===== config.mk =====
export PLATFORM = ihp-sg13g2
export DESIGN_NAME = fetch_unit_flat
export DESIGN_NICKNAME = d
export VERILOG_FILES = /design/src/rtl/fetch_if.sv /design/src/rtl/fetch_unit.sv /design/src/flat_wrapper.sv
export SDC_FILE = /design/constraint.sdc
export NUM_CORES = 1
export LEC_CHECK = 0
export BUFFER_PORTS_ARGS = -buffer_cell sg13g2_buf_4
export CORE_ASPECT_RATIO = 0.75
export CORE_MARGIN = 17
export CORE_UTILIZATION = 45
export CTS_CLUSTER_SIZE = 5
export DETAILED_ROUTE_END_ITERATION = 10
export PLACE_DENSITY = 0.67
export SYNTH_ARGS = -nofsm -noshare
export SYNTH_HDL_FRONTEND = slang
export SYNTH_SLANG_ARGS = --single-unit
export TNS_END_PERCENT = 100

===== constraint.sdc =====
create_clock -name clk -period 2.3 [get_ports clk]
set_clock_uncertainty 0.05 [all_clocks]
set_input_delay 0.23 -clock clk [delete_from_list [all_inputs] [get_ports clk]]
set_output_delay 0.23 -clock clk [all_outputs]
set_load 0.01 [all_outputs]

===== src/rtl/fetch_if.sv =====
// Fetch-unit bus bundle: ROM read port, execute redirect/stall controls and
// the instruction stream presented to decode.
interface fetch_if #(
  parameter int unsigned ADDR_W = 12
) ();
  logic              rom_en;
  logic [ADDR_W-1:0] rom_addr;
  logic [15:0]       rom_data;
  logic              stall;
  logic              redirect;
  logic [ADDR_W-1:0] redirect_pc;
  logic [15:0]       instr_out;
  logic              instr_valid;
  logic [ADDR_W-1:0] instr_pc;
  logic [ADDR_W-1:0] link_pc;

  modport master (
    output rom_en, rom_addr, instr_out, instr_valid, instr_pc, link_pc,
    input  rom_data, stall, redirect, redirect_pc
  );

  modport slave (
    input  rom_en, rom_addr, instr_out, instr_valid, instr_pc, link_pc,
    output rom_data, stall, redirect, redirect_pc
  );
endinterface


===== src/rtl/fetch_unit.sv =====
// Instruction-fetch front end: owns the PC, reads a 1-cycle-latency ROM and
// delivers one instruction per cycle, with a 1-entry skid, stall hold and redirect flush.
module fetch_unit #(
  parameter int unsigned       ADDR_W   = 12,
  parameter logic [ADDR_W-1:0] RESET_PC = '0,
  parameter logic [15:0]       NOP_WORD = 16'h0000
) (
  input logic      clk,
  input logic      rst,
  fetch_if.master  bus
);

  typedef enum logic [1:0] {BOOT, RUN, HOLD, FLUSH} state_t;

  state_t            state, state_nxt;
  logic              flush_first;
  logic              issue;

  logic [ADDR_W-1:0] pc;
  logic              inflight;
  logic [ADDR_W-1:0] inflight_pc;

  logic              skid_valid;
  logic [15:0]       skid_word;
  logic [ADDR_W-1:0] skid_pc;

  logic [15:0]       instr_q;
  logic              valid_q;
  logic [ADDR_W-1:0] instr_pc_q;
  logic [ADDR_W-1:0] link_pc_q;

  // NOTE: every signal written here gets its default first, so no path can infer a latch.
  always_comb begin
    state_nxt = state;
    issue     = 1'b0;

    unique case (state)
      BOOT:    state_nxt = RUN;
      RUN:     if (bus.stall) state_nxt = HOLD;
      HOLD:    if (!bus.stall) state_nxt = RUN;
      FLUSH:   if (!flush_first) state_nxt = bus.stall ? HOLD : RUN;
      default: state_nxt = BOOT;
    endcase
    if (bus.redirect) state_nxt = FLUSH;

    // The redirect target is always fetched in the first flush cycle, even under
    // stall, so it can park in the skid and be presented as soon as stall drops.
    if (!bus.redirect && state != BOOT)
      issue = !bus.stall || (state == FLUSH && flush_first);
  end

  assign bus.rom_en      = issue;
  assign bus.rom_addr    = pc;
  assign bus.instr_out   = instr_q;
  assign bus.instr_valid = valid_q;
  assign bus.instr_pc    = instr_pc_q;
  assign bus.link_pc     = link_pc_q;

  // NOTE: state registers use non-blocking assignments only, so every process
  // sees the pre-edge values regardless of evaluation order.
  always_ff @(posedge clk) begin
    if (!rst) begin
      state       <= BOOT;
      flush_first <= 1'b0;
      pc          <= RESET_PC;
      inflight    <= 1'b0;
      inflight_pc <= '0;
      skid_valid  <= 1'b0;
      skid_word   <= NOP_WORD;
      skid_pc     <= '0;
      instr_q     <= NOP_WORD;
      valid_q     <= 1'b0;
      instr_pc_q  <= '0;
      link_pc_q   <= ADDR_W'(1);
    end else begin
      state       <= state_nxt;
      flush_first <= bus.redirect;
      inflight    <= issue;
      inflight_pc <= pc;

      if (bus.redirect)
        pc <= bus.redirect_pc;
      else if (issue)
        pc <= pc + ADDR_W'(1);

      // Issue stops while stalled, so at most one word can be in flight when
      // stall rises; that word lands in the skid and nothing else can arrive.
      if (bus.redirect) begin
        skid_valid <= 1'b0;
        instr_q    <= NOP_WORD;
        valid_q    <= 1'b0;
      end else if (bus.stall) begin
        if (inflight) begin
          skid_valid <= 1'b1;
          skid_word  <= bus.rom_data;
          skid_pc    <= inflight_pc;
        end
      end else if (skid_valid) begin
        skid_valid <= 1'b0;
        instr_q    <= skid_word;
        valid_q    <= 1'b1;
        instr_pc_q <= skid_pc;
        link_pc_q  <= skid_pc + ADDR_W'(1);
      end else if (inflight) begin
        instr_q    <= bus.rom_data;
        valid_q    <= 1'b1;
        instr_pc_q <= inflight_pc;
        link_pc_q  <= inflight_pc + ADDR_W'(1);
      end else begin
        instr_q <= NOP_WORD;
        valid_q <= 1'b0;
      end
    end
  end

endmodule


===== src/flat_wrapper.sv =====
// flat-port wrapper written by rule: the top's interface ports become plain ports
module fetch_unit_flat 
#(
  parameter int unsigned       ADDR_W   = 12,
  parameter logic [ADDR_W-1:0] RESET_PC = '0,
  parameter logic [15:0]       NOP_WORD = 16'h0000
)
  (clk, rst, bus_rom_en, bus_rom_addr, bus_instr_out, bus_instr_valid, bus_instr_pc, bus_link_pc, bus_rom_data, bus_stall, bus_redirect, bus_redirect_pc);
  fetch_if #(.ADDR_W(ADDR_W)) bus_i ();
  input logic clk;
  input logic rst;
  output wire logic [$bits(bus_i.rom_en)-1:0] bus_rom_en;
  output wire logic [$bits(bus_i.rom_addr)-1:0] bus_rom_addr;
  output wire logic [$bits(bus_i.instr_out)-1:0] bus_instr_out;
  output wire logic [$bits(bus_i.instr_valid)-1:0] bus_instr_valid;
  output wire logic [$bits(bus_i.instr_pc)-1:0] bus_instr_pc;
  output wire logic [$bits(bus_i.link_pc)-1:0] bus_link_pc;
  input wire logic [$bits(bus_i.rom_data)-1:0] bus_rom_data;
  input wire logic [$bits(bus_i.stall)-1:0] bus_stall;
  input wire logic [$bits(bus_i.redirect)-1:0] bus_redirect;
  input wire logic [$bits(bus_i.redirect_pc)-1:0] bus_redirect_pc;
  assign bus_rom_en = bus_i.rom_en;
  assign bus_rom_addr = bus_i.rom_addr;
  assign bus_instr_out = bus_i.instr_out;
  assign bus_instr_valid = bus_i.instr_valid;
  assign bus_instr_pc = bus_i.instr_pc;
  assign bus_link_pc = bus_i.link_pc;
  assign bus_i.rom_data = bus_rom_data;
  assign bus_i.stall = bus_stall;
  assign bus_i.redirect = bus_redirect;
  assign bus_i.redirect_pc = bus_redirect_pc;
  fetch_unit #(.ADDR_W(ADDR_W), .RESET_PC(RESET_PC), .NOP_WORD(NOP_WORD)) u_core (.clk(clk), .rst(rst), .bus(bus_i));
endmodule

Word level (Yosys, flattened, before mapping). Index checks and enable logic that the tools add are counted.

Input bits: 32. Register bits: 98. Output and inout bits: 54. Word-level logic and storage cells: 55.

Equal/unequal tests: 6. Bitwise logic cells: 3. Reduce and logical (&&, ||, !) cells: 14. Multiplexer cells: 17. $add $sub $neg: 3.

Operator list (number): 2-to-1 mux 12 bit (6); adder 12 x 1 -> 12 bit (second input constant) (3); 2-to-1 mux 16 bit (2); 2-to-1 mux 2 bit (5); inequality test 3 bit (second input constant) (3); AND reduction 3 bit (3); one-hot mux 2 bit (4 select lines) (1); nonzero test 2 bit (3); == test 2 bit (second input constant) (2); 2-to-1 mux 1 bit (3); inverter 1 bit (3); OR reduction 3 bit (1); == test 2 x 1 -> 1 bit (second input constant) (1); logical AND 1 bit (2); logical NOT 1 bit (2); logical NOT 2 bit (1); OR reduction 2 bit (1); logical OR 1 bit (1).

Depth between registers and ports, before layout. Gate-level depths: netlist of run 1.

Word-level depth: 6. Depth in mapped cells: 8. Mapped depth without buffers: 5.

Worst setup path after synthesis of run 1. No wires, ideal clock.

Kind: input-to-reg. Start: input port bus_stall. End: register u_core.pc[11], in the netlist u_core.bus.rom_addr[11]. Setup time: 0.124 ns. Arrival time: 0.972 ns. Buffers on the path: 2. Setup slack: 1.155 ns. Data required time: 2.126 ns. Stages: 7. Path through: buf_4 nand2b_1 o21ai_1 buf_4 nand4_1 xor2_1 a21oi_1.

Cells in the longest elaborated chain, start to end: 4.

Ends and longest elaborated chain: start, declared (RTL line flat_wrapper.sv:19) `input wire logic [$bits(bus_i.stall)-1:0] bus_stall;`; logical NOT 1 bit (RTL line fetch_unit.sv:49) `issue = !bus.stall || (state == FLUSH && flush_first);`; logical OR 1 bit (RTL line fetch_unit.sv:49); 2-to-1 mux 1 bit (RTL line fetch_unit.sv:48) `if (!bus.redirect && state != BOOT)`; nonzero test 2 bit (no source line); end signal, assigned (RTL line fetch_unit.sv:82) `pc <= bus.redirect_pc;`; end signal, assigned (RTL line fetch_unit.sv:84) `pc <= pc + ADDR_W'(1);`; end, declared (RTL line fetch_unit.sv:19) `logic [ADDR_W-1:0] pc;`.

No other way between the ends. A chain may end at the register's enable or synchronous reset.

Worst setup path after layout of run 1.
Start: register u_core.skid_valid. End: register u_core.link_pc_q[11], in the netlist u_core.bus.link_pc[11].

Cells in the longest elaborated chain, start to end: 2. Elaborated cells between the ends (all ways): 3. Those cells by class: mux (1); reduce/logical (2).

Ends and longest elaborated chain: start, declared (RTL line fetch_unit.sv:23) `logic skid_valid;`; start signal, assigned (RTL line fetch_unit.sv:68) `skid_valid <= 1'b0;`; start signal, assigned (RTL line fetch_unit.sv:89) `skid_valid <= 1'b0;`; start signal, assigned (RTL line fetch_unit.sv:94) `skid_valid <= 1'b1;`; nonzero test 2 bit (no source line); AND reduction 3 bit (no source line); end signal, assigned (RTL line fetch_unit.sv:103) `link_pc_q <= skid_pc + ADDR_W'(1);`; end signal, assigned (RTL line fetch_unit.sv:108) `link_pc_q <= inflight_pc + ADDR_W'(1);`; end, declared (RTL line fetch_unit.sv:30) `logic [ADDR_W-1:0] link_pc_q;`.

Parallel ways exist; a longest one is shown, timed or not.

==> reports/summary.json, run 1 <==
{
  "run_status": {
    "run_status": "finished with violations",
    "failed_checks": "fanout limit"
  },
  "floorplanning": {
    "num_tap_cells": 0,
    "coreArea_um2": 18800,
    "die_h_um": 155,
    "floorplan.initialDensity_pct": 46.5,
    "io-pin-count": 86,
    "placement_rows": 31,
    "die_width_um": 195,
    "fp.dieArea_um2": 30100
  },
  "clocking": {
    "numCtsBuffers": 17,
    "clock_sinks": 98,
    "path_clk_slew_ps": 30,
    "cts_resized": 0,
    "post_cts.repair.setup_buffers": 0,
    "clk_latency_ps": 290,
    "clockRootBuffer": "sg13g2_buf_8",
    "cts_tree": "done",
    "cts_stage_hold_buffer_count": 0,
    "clock_tree.htree_level_count": 4,
    "clock_tree.buffer_depth": 2
  },
  "route": {
    "vias": 4019,
    "routedWlPerCell_um": 22.3,
    "drt-initial-drc-count": 220,
    "final_antenna_net_count": 0,
    "routed_via_density": 5.52,
    "drc": 0,
    "detail_route.wirelength_um": 16200,
    "drt-pass1-iter-count": 4
  },
  "sta": {
    "worst_slew_margin_rel_pct": 80.5,
    "min_period_over_period_pct": 73.1,
    "setup_violations": 0,
    "layout_setup_ws_ps": 618,
    "timing.setup.tns_ps": 0,
    "final_max_slew_viol_count": 0,
    "timing_hold_violations_final": 0,
    "clock.fmax_mhz": 595,
    "fanout_violations": 1,
    "rsz0062_at_grt": "no",
    "transition_at_the_pin_with_the_smallest_max_transition_slack_ps": 490,
    "layout_min_cycle_time_ps": 1680
  },
  "power": {
    "sw_frac_of_total_pct": 15.9,
    "sequentialPowerShare_pct": 57.1,
    "leakage_nw": 532,
    "cellInternalPower_mw": 3.51,
    "share_comb_of_total_power_pct": 5.1,
    "pwr-share-clk_pct": 37.8,
    "total_power_mw": 4.17,
    "power.switching_mw": 0.664,
    "powerDensity_nw_per_um2": 365,
    "irDropWorstVdd_uv": 7830
  },
  "setup_path": {
    "startpoint_type": "register",
    "crit_path_max_fanout": 8,
    "critPathRequiredTime_ps": 2420,
    "criticalPathCategory": "reg2reg",
    "timing.critical_path.arrival_ps": 1810,
    "worstSetupEndpointType": "register"
  },
  "finish": {
    "fin_util_pct": 60.8,
    "num-fill-cells": 963,
    "syn_to_final_growth_pct": 30.8,
    "post_layout_net_count": 748,
    "antenna-diode-count": 0,
    "drive_above_1_share_pct": 14.3,
    "layout.cells.non_filler": 728
  },
  "placement": {
    "pre_cts_slack_ps": 656,
    "hpwl_um": 13000,
    "gp_routability_congestion": 0.533,
    "dp.cells": 697,
    "placement.io_buffers": 85
  },
  "global_route": {
    "grt_overflow": 0,
    "antenna_found_initial": 0,
    "grt_start_max_net_pins": 17,
    "globalRouteTotalUtil_pct": 7.55,
    "vias_in_the_first_global_route": 4289,
    "grt_first_pass_wirelength_um": 27000
  },
  "synthesis": {
    "synth_flop_cell": "sg13g2_dfrbpq_1",
    "mappedNetlistArea_um2": 8740,
    "synth_top_cell_by_area": "sg13g2_dfrbpq_1",
    "synth_most_common_cell": "sg13g2_dfrbpq_1",
    "post_synth_inst_count": 508,
    "yosys.cell_types.count": 33,
    "synth.avg_cell_area_um2": 17.2,
    "top_cell_type_s_share_of_synthesized_area_pct": 55.0,
    "seq_area_frac_synth_pct": 55.0,
    "synth-warning-count": 1,
    "flip_flop_and_latch_count_after_synthesis": 98,
    "post_synth_most_frequent_cells": "sg13g2_dfrbpq_1, sg13g2_nand2_1, sg13g2_nand3_1",
    "ys_top_cells_by_area": "sg13g2_dfrbpq_1, sg13g2_nand3_1, sg13g2_a21oi_1"
  },
  "job": {
    "drv.max_cap_violation_count": 0
  },
  "worst_hold_path": {
    "worst_hold_path_type": "in2reg"
  }
}
==> layout by cell type (no fill, tap or decap), types with 13 or more instances in the layout <==
cell	n
sg13g2_tiehi	98
sg13g2_buf_4	85
sg13g2_buf_1	51
sg13g2_and2_1	22
sg13g2_nand3_1	48
sg13g2_buf_16	16
sg13g2_inv_1	19
sg13g2_a221oi_1	16
sg13g2_o21ai_1	23
sg13g2_dfrbpq_1	98
sg13g2_a21oi_1	47
sg13g2_nor2_1	41
sg13g2_nor3_1	29
sg13g2_nand2_1	58
sg13g2_nand4_1	13
==> worst paths after layout <==
check	from	to	slack [ps]	cells past startpoint
worst min register to register	u_core.bus.instr_pc[0]	u_core.bus.instr_pc[0]	240	2
worst min-delay path	bus_redirect_pc[0]	u_core.bus.rom_addr[0]	60	3
worst max-delay path	u_core.skid_valid	u_core.bus.link_pc[11]	620	7
worst max register to register	u_core.skid_valid	u_core.bus.link_pc[11]	620	7
==> cell type report <==
type	instances	area, um2	share of cell area [%]
clock buffer	17	749	6.56
clock inverter	14	76.2	0.667
timing repair buffer	136	1600	14.0
sequential	98	4800	42.0
tie	98	711	6.23
inverter	6	34.5	0.302
multi-input combinational	359	3450	30.2
==> layer usage <==
| metal | GRT usage, % | wire length [um] | vias to the layer above |
|---|---|---|---|
| Metal5 | 0 | 0 | - |
| Metal3 | 13.1 | 8030 | 59 |
| Metal4 | 0 | 233 | 0 |
| Metal2 | 17.7 | 7960 | 1783 |
| Metal1 | - | - | 2177 |
==> power groups by stage <==
stage / sequential, mW / combinational (mW) / clock, mW
after CTS: 2.38 / 0.211 / 1.61
after global placement: 2.40 / 0.207 / 0
after global routing: 2.39 / 0.237 / 1.67
after floorplan: 2.40 / 0.113 / 0
final: 2.38 / 0.211 / 1.58
after detailed placement: 2.40 / 0.210 / 0
==> state kept, by name (all words and copies together) (netlist names) <==
register                count
u_core.inflight_pc         12
u_core.flush_first          1
u_core.skid_pc             12
u_core.state                2
u_core.bus.instr_valid      1
u_core.inflight             1
u_core.skid_valid           1
u_core.skid_word           16
u_core.bus.instr_out       16
u_core.bus.instr_pc        12
u_core.bus.rom_addr        12
u_core.bus.link_pc         12
==> cell families (layout without fill, tap and decap cells) <==
| family | count (synthesis) | in the layout | share of synthesized area [%] |
|---|---|---|---|
| AO/OA/AOI/OAI | 89 | 89 | 10.3 |
| buffers and inverters | 50 | 173 | 5.48 |
| flip-flops | 98 | 98 | 55.0 |
| XOR/XNOR | 15 | 15 | 2.49 |
| AND/OR/NAND/NOR | 245 | 245 | 24.6 |
| other | 1 | 98 | 0.0831 |
| multiplexers | 10 | 10 | 2.08 |
==> per-stage QoR <==
stage | cell area (um2) | hold WS (ps)
finish | 11400 | 59.6
global route | 11400 | 38.2
CTS | 11400 | 45.1
detailed placement | 10600 | 239
global placement | 10600 | 237
floorplan | 9440 | 227
==> critical path: stages (launching register included) <==
cell and delay (ps):
sg13g2_dfrbpq_1 240, sg13g2_buf_1 170, sg13g2_buf_1 160, sg13g2_nand4_1 120, sg13g2_o21ai_1 190, sg13g2_nand4_1 330, sg13g2_or4_1 260, sg13g2_nand4_1 40
Note: power is estimated with default switching activity, not from simulation.
==> run 2: changes to the inputs <==
- PLACE_DENSITY: 0.67 -> 0.7
- clock period: 2.3 -> 1.5 ns (I/O delays scaled with it)
==> reports/summary.json, run 2 (synthesis results as in run 1) <==
{
  "run_status": {
    "run_status": "finished with violations",
    "failed_checks": "fanout limit"
  },
  "floorplanning": {
    "fp.dieArea": {"value": 30100, "unit": "um2", "change": "unchanged"},
    "die_width": {"value": 195, "unit": "um", "change": "unchanged"},
    "coreArea": {"value": 18800, "unit": "um2", "change": "unchanged"},
    "die_h": {"value": 155, "unit": "um", "change": "unchanged"},
    "floorplan.initialDensity": {"value": 46.5, "unit": "%", "change": "unchanged"},
    "num_tap_cells": {"value": 0, "change": "unchanged"},
    "placement_rows": {"value": 31, "change": "unchanged"},
    "io-pin-count": {"value": 86, "change": "unchanged"}
  },
  "placement": {
    "pre_cts_slack": {"value": 122, "unit": "ps", "change": "-534 ps"},
    "placement.io_buffers": {"value": 85, "change": "unchanged"},
    "hpwl": {"value": 13500, "unit": "um", "change": "+3.7%"},
    "gp_routability_congestion": {"value": 0.536, "change": "+0.43%"}
  },
  "setup_path": {
    "criticalPathCategory": "reg2reg",
    "reg2regPathDepth": {"value": 7, "change": "unchanged"},
    "worstSetupEndpointType": "register",
    "setup.worst_path.start": "u_core.skid_valid",
    "critPathRequiredTime": {"value": 1630, "unit": "ps", "change": "-790 ps"},
    "crit-reg2reg-launch": "u_core.skid_valid",
    "cpPeakStageDelay": {"value": 260, "unit": "ps", "change": "-70 ps"},
    "crit_path_max_fanout": {"value": 7, "change": "-1"},
    "crit_top_cell": "sg13g2_buf_1",
    "crit_reg_reg_endpoint": "u_core.bus.link_pc[8]",
    "r2r_setup_slack": {"value": 110, "unit": "ps", "change": "-510 ps"},
    "critical-path-slowest-cell": "sg13g2_dfrbpq_1",
    "critical_path.endpoint": "u_core.bus.link_pc[8]",
    "timing.critical_path.arrival": {"value": 1520, "unit": "ps", "change": "-290 ps"},
    "critical_path.cell_chain": "buf_1 > nor2_1 > nor3_1 > buf_1 > buf_1 > and4_1 > or3_1",
    "startpoint_type": "register"
  },
  "route": {
    "routedWlPerCell": {"value": 22.5, "unit": "um", "change": "+0.86%"},
    "drt-initial-drc-count": {"value": 234, "change": "+6.4%"},
    "detail_route.wirelength": {"value": 17100, "unit": "um", "change": "+5.4%"},
    "drt-pass1-iter-count": {"value": 4, "change": "unchanged"},
    "final_antenna_net_count": {"value": 0, "change": "unchanged"},
    "routed_via_density": {"value": 5.52, "change": "about the same"},
    "drc": {"value": 0, "change": "unchanged"},
    "vias": {"value": 4204, "change": "+4.6%"}
  },
  "sta": {
    "layout_min_cycle_time": {"value": 1390, "unit": "ps", "change": "-291 ps"},
    "setup_violations": {"value": 0, "change": "unchanged"},
    "rsz0062_at_grt": "no",
    "fanout_violations": {"value": 1, "change": "unchanged"},
    "worst_hold_slack": {"value": 12.9, "unit": "ps", "change": "-46.7 ps"},
    "layout_setup_ws": {"value": 110, "unit": "ps", "change": "-509 ps"},
    "min_period_over_period": {"value": 92.7, "unit": "%", "change": "+20 points"},
    "final_max_slew_viol_count": {"value": 0, "change": "unchanged"},
    "worst_slew_margin_rel": {"value": 89.5, "unit": "%", "change": "+9.0 points"},
    "timing_hold_violations_final": {"value": 0, "change": "unchanged"},
    "transition_at_the_pin_with_the_smallest_max_transition_slack": {"value": 264, "unit": "ps", "change": "-226 ps"},
    "clock.fmax": {"value": 719, "unit": "MHz", "change": "+21%"},
    "timing.setup.tns": {"value": 0, "unit": "ps", "change": "unchanged"}
  },
  "global_route": {
    "antenna_found_initial": {"value": 0, "change": "unchanged"},
    "vias_in_the_first_global_route": {"value": 4468, "change": "+4.2%"},
    "grt_first_pass_wirelength": {"value": 28300, "unit": "um", "change": "+4.8%"},
    "globalRouteTotalUtil": {"value": 7.90, "unit": "%", "change": "+0.35 points"},
    "grt_overflow": {"value": 0, "change": "unchanged"},
    "grt_start_max_net_pins": {"value": 17, "change": "unchanged"}
  },
  "finish": {
    "post_layout_net_count": {"value": 781, "change": "+4.4%"},
    "syn_to_final_growth_pct": 36.2,
    "drive_above_1_share": {"value": 14.5, "unit": "%", "change": "+0.17 points"},
    "layout_common_cells": "sg13g2_dfrbpq_1, sg13g2_tiehi, sg13g2_buf_4",
    "num-fill-cells": {"value": 948, "change": "-1.6%"},
    "antenna-diode-count": {"value": 0, "change": "unchanged"}
  },
  "clocking": {
    "cts_tree": "done",
    "clock_tree.buffer_depth": {"value": 2, "change": "unchanged"},
    "clock_tree.htree_level_count": {"value": 4, "change": "unchanged"},
    "clockRootBuffer": "sg13g2_buf_8",
    "clk_latency": {"value": 290, "unit": "ps", "change": "about the same"},
    "clock_sinks": {"value": 98, "change": "unchanged"},
    "post_cts.repair.setup_buffers": {"value": 0, "change": "unchanged"},
    "path_clk_slew": {"value": 30, "unit": "ps", "change": "about the same"},
    "numCtsBuffers": {"value": 17, "change": "unchanged"}
  },
  "power": {
    "powerDensity": {"value": 541, "unit": "nW/um2", "change": "+48%"},
    "irDropWorstVdd": {"value": 19000, "unit": "uV", "change": "+140%"},
    "leakage": {"value": 512, "unit": "nW", "change": "-3.6%"}
  },
  "job": {
    "drv.max_cap_violation_count": {"value": 0, "change": "unchanged"}
  },
  "worst_hold_path": {
    "whs_path_depth": {"value": 3, "change": "unchanged"},
    "worst_hold_path_type": "in2reg"
  }
}
-- run 2: changes by cell type in the layout (fill, tap and decap cells not counted) --
cell,previous run,this run
sg13g2_dlygate4sd3_1,0,22
sg13g2_buf_1,51,56
sg13g2_buf_2,0,4
sg13g2_buf_4,85,86
sg13g2_buf_8,1,2
-- run 2: worst min-delay path by stage --
stage                      startpoint                 endpoint  slack [ps]
2_1_floorplan     bus_redirect_pc[10]  u_core.bus.rom_addr[10]         200
3_3_place_gp   u_core.bus.instr_pc[0]   u_core.bus.instr_pc[0]         240
3_5_place_dp    u_core.bus.link_pc[5]    u_core.bus.link_pc[5]         240
4_1_cts               bus_rom_data[8]      u_core.skid_word[8]         0.2
5_1_grt            bus_redirect_pc[6]   u_core.bus.rom_addr[6]           3
6_report              bus_rom_data[6]      u_core.skid_word[6]          10
-- run 2: per-layer routing --
layer	up-vias	global-route usage [%]	part of all wire, %	wire length, um
Metal3	71	13.1	47	7970
Metal2	1889	19.3	52	8870
Metal5	-	0	0	0
Metal1	2244	-	-	-
Metal4	0	0	1.6	272
-- run 2: report_power, final --
part | switching [mW] | internal (mW) | total [mW]
Clock | 0.792 | 1.62 | 2.42
Sequential | 0.0417 | 3.61 | 3.65
Combinational | 0.190 | 0.181 | 0.371
-- run 2: repair_timing --
action,4_1_cts,5_1_grt
resized for setup,0,0
endpoints found under the hold margin,21,0
hold buffers,22,0
-- run 2: final cells by class --
class | count | area, um2 | share of cell area (%)
Sequential cell | 98 | 4800 | 40.4
Inverter | 6 | 34.5 | 0.290
Timing Repair Buffer | 169 | 2070 | 17.4
Multi-Input combinational cell | 359 | 3450 | 29.0
Tie cell | 98 | 711 | 5.98
Clock buffer | 17 | 749 | 6.30
Clock inverter | 14 | 76.2 | 0.641
-- run 2: metrics by stage --
step | total power, mW | instance area, um2 | cells | util (%)
after floorplan | 3.85 | 9440 | 605 | -
after detailed placement | 4.02 | 10700 | 708 | 57.0
after global routing | 6.64 | 11900 | 761 | 63.3
after global placement | 4.01 | 10700 | 708 | 57.0
after CTS | 6.48 | 11900 | 761 | 63.3
final | 6.44 | 11900 | 761 | 63.3
-- run 2: worst max-delay path: cells and delay by family (launching register included) --
family / cells / cell delay, ps
AND/OR/NAND/NOR: 4 / 470
flip-flops: 1 / 260
buffers and inverters: 3 / 510
==> run 3: changes to the inputs <==
- CTS_BUF_LIST: unset -> sg13g2_buf_8
- GPL_TIMING_DRIVEN: unset -> 0
- PLACE_DENSITY: 0.7 -> 0.79
==> reports/summary.json, run 3 (synthesis results as in run 1) <==
{
  "finish": {
    "syn_to_final_growth_pct": 31.9,
    "layout_common_cells": "sg13g2_tiehi, sg13g2_dfrbpq_1, sg13g2_buf_4",
    "seq_area": {"value": 4800, "unit": "um2", "change": "about the same"},
    "num-fill-cells": {"value": 962, "change": "+1.5%"},
    "antenna-diode-count": {"value": 0, "change": "unchanged"},
    "fin_area": {"value": 11500, "unit": "um2", "change": "-3.1%"},
    "final_common_cell": "sg13g2_tiehi",
    "multiInputGateArea": {"value": 3460, "unit": "um2", "change": "+0.32%"},
    "post_layout_net_count": {"value": 780, "change": "-0.13%"},
    "drive_above_1_share": {"value": 18.3, "unit": "%", "change": "+3.8 points"}
  },
  "route": {
    "routedWlPerCell": {"value": 25.3, "unit": "um", "change": "+13%"},
    "drt-pass1-iter-count": {"value": 4, "change": "unchanged"},
    "final_antenna_net_count": {"value": 0, "change": "unchanged"},
    "detail_route.wirelength": {"value": 19300, "unit": "um", "change": "+13%"},
    "drt-initial-drc-count": {"value": 269, "change": "+15%"},
    "vias": {"value": 4353, "change": "+3.5%"},
    "drc": {"value": 0, "change": "unchanged"},
    "routed_via_density": {"value": 5.73, "change": "+3.7%"}
  },
  "floorplanning": {
    "fp.dieArea": {"value": 30100, "unit": "um2", "change": "unchanged"},
    "io-pin-count": {"value": 86, "change": "unchanged"},
    "die_h": {"value": 155, "unit": "um", "change": "unchanged"},
    "floorplan.initialDensity": {"value": 46.5, "unit": "%", "change": "unchanged"},
    "placement_rows": {"value": 31, "change": "unchanged"},
    "num_tap_cells": {"value": 0, "change": "unchanged"},
    "die_width": {"value": 195, "unit": "um", "change": "unchanged"},
    "coreArea": {"value": 18800, "unit": "um2", "change": "unchanged"}
  },
  "clocking": {
    "cts_tree": "done",
    "clock_sinks": {"value": 98, "change": "unchanged"},
    "numCtsBuffers": {"value": 17, "change": "unchanged"},
    "clock_tree.buffer_depth": {"value": 2, "change": "unchanged"},
    "clk_latency": {"value": 230, "unit": "ps", "change": "-60 ps"},
    "path_clk_slew": {"value": 30, "unit": "ps", "change": "about the same"},
    "clockRootBuffer": "sg13g2_buf_8",
    "clock_tree.htree_level_count": {"value": 4, "change": "unchanged"}
  },
  "sta": {
    "rsz0062_at_grt": "no",
    "layout_min_cycle_time": {"value": 1450, "unit": "ps", "change": "+54.7 ps"},
    "timing_hold_violations_final": {"value": 0, "change": "unchanged"},
    "worst_hold_slack": {"value": 49.9, "unit": "ps", "change": "+37.1 ps"},
    "final_max_slew_viol_count": {"value": 0, "change": "unchanged"},
    "transition_at_the_pin_with_the_smallest_max_transition_slack": {"value": 252, "unit": "ps", "change": "-11.6 ps"},
    "fanout_violations": {"value": 1, "change": "unchanged"},
    "layout_setup_ws": {"value": 54.9, "unit": "ps", "change": "-54.7 ps"},
    "clock.fmax": {"value": 692, "unit": "MHz", "change": "-3.8%"},
    "min_period_over_period": {"value": 96.3, "unit": "%", "change": "+3.6 points"},
    "worst_slew_margin_rel": {"value": 89.9, "unit": "%", "change": "+0.46 points"},
    "setup_violations": {"value": 0, "change": "unchanged"}
  },
  "power": {
    "power.switching": {"value": 0.903, "unit": "mW", "change": "-12%"},
    "irDropWorstVdd": {"value": 7870, "unit": "uV", "change": "-59%"},
    "sw_frac_of_total": {"value": 16.3, "unit": "%", "change": "+0.44 points"},
    "cellInternalPower": {"value": 4.63, "unit": "mW", "change": "-15%"},
    "powerDensity": {"value": 480, "unit": "nW/um2", "change": "-11%"},
    "pwr-share-clk": {"value": 27.3, "unit": "%", "change": "-10 points"},
    "total_power": {"value": 5.53, "unit": "mW", "change": "-14%"},
    "share_comb_of_total_power": {"value": 6.6, "unit": "%", "change": "+0.8 points"},
    "leakage": {"value": 526, "unit": "nW", "change": "+2.7%"},
    "sequentialPowerShare": {"value": 66.1, "unit": "%", "change": "+9.4 points"}
  },
  "placement": {
    "hpwl": {"value": 15500, "unit": "um", "change": "+15%"},
    "pre_cts_slack": {"value": -416, "unit": "ps", "change": "-538 ps"},
    "gp_routability_congestion": {"value": 0.534, "change": "-0.24%"},
    "placement.io_buffers": {"value": 82, "change": "-3.5%"},
    "placed_instance_area": {"value": 10900, "unit": "um2", "change": "+1.9%"}
  },
  "global_route": {
    "globalRouteTotalUtil": {"value": 8.71, "unit": "%", "change": "+0.81 points"},
    "grt_start_max_net_pins": {"value": 17, "change": "unchanged"},
    "grt_first_pass_wirelength": {"value": 30000, "unit": "um", "change": "+6.3%"},
    "vias_in_the_first_global_route": {"value": 4518, "change": "+1.1%"},
    "antenna_found_initial": {"value": 0, "change": "unchanged"},
    "grt_overflow": {"value": 0, "change": "unchanged"}
  },
  "setup_path": {
    "criticalPathCategory": "reg2reg",
    "worstSetupEndpointType": "register",
    "startpoint_type": "register",
    "critPathRequiredTime": {"value": 1560, "unit": "ps", "change": "-70 ps"},
    "crit_path_max_fanout": {"value": 8, "change": "+1"},
    "timing.critical_path.arrival": {"value": 1510, "unit": "ps", "change": "about the same"},
    "r2r_setup_slack": {"value": 50, "unit": "ps", "change": "-50 ps"}
  },
  "worst_hold_path": {
    "worst_hold_path_type": "in2reg"
  },
  "job": {
    "drv.max_cap_violation_count": {"value": 0, "change": "unchanged"}
  },
  "run_status": {
    "failed_checks": "fanout limit",
    "run_status": "finished with violations"
  }
}
[run 3: changes by cell type in the layout (fill, tap and decap cells not counted), sizes merged]
cell / change
dlygate4sd3: -22
buf: +21
[run 3: power groups by stage]
stage                     Clock, mW  Combinational (mW)  Sequential (mW)
final                          1.51               0.364             3.65
after global routing           1.64               0.401             3.66
after CTS                      1.54               0.355             3.65
after detailed placement          0               0.350             3.69
after global placement            0               0.321             3.68
after floorplan                   0               0.174             3.68
[run 3: repair_timing]
item	CTS	global route
setup buffers	0	3
gates resized for setup	15	12
hold buffers	0	0
endpoints found under the setup margin	38	37
pin swaps	1	3
[run 3: final timing paths]
| check | depth (start not counted) | start | end |
|---|---|---|---|
| hold / removal | 3 | bus_redirect_pc[10] | u_core.bus.rom_addr[10] |
| setup / recovery | 9 | u_core.skid_valid | u_core.bus.link_pc[11] |
| hold reg to reg | 2 | u_core.bus.link_pc[7] | u_core.bus.link_pc[7] |
| setup reg to reg | 9 | u_core.skid_valid | u_core.bus.link_pc[11] |
[run 3: through the flow]
stage / utilization [%] / std cells / setup TNS, ps
6_report: 61.3 / 760 / 0
5_1_grt: 61.3 / 760 / 0
4_1_cts: 60.9 / 757 / 0
3_5_place_dp: 58.1 / 726 / -11790
3_3_place_gp: 56.6 / 687 / 0
2_1_floorplan: - / 605 / 0
[run 3: layer usage]
metal	share of wire (%)	routed length, um	global-route usage [%]
Metal3	47	9110	14.7
Metal4	4.4	849	0.181
Metal5	0.088	17	0
Metal2	48	9280	20.8
[run 3: layout make-up]
| type | instances | area share (%) |
|---|---|---|
| plain buffers | 44 | 3.98 |
| inverters | 6 | 0.299 |
| clock buffers | 17 | 3.48 |
| repair buffers | 124 | 13.7 |
| tie cells | 98 | 6.17 |
| clock inverters | 14 | 0.661 |
| multi-input cells | 359 | 30.0 |
| flip-flops and latches | 98 | 41.7 |
[run 3: critical path: stages (launching register included)]
cell	delay [ps]
sg13g2_dfrbpq_2	210
sg13g2_buf_16	80
sg13g2_buf_4	110
sg13g2_buf_8	80
sg13g2_buf_4	120
sg13g2_nand4_1	110
sg13g2_o21ai_1	60
sg13g2_nand4_1	210
sg13g2_or4_1	250
sg13g2_nand4_1	50
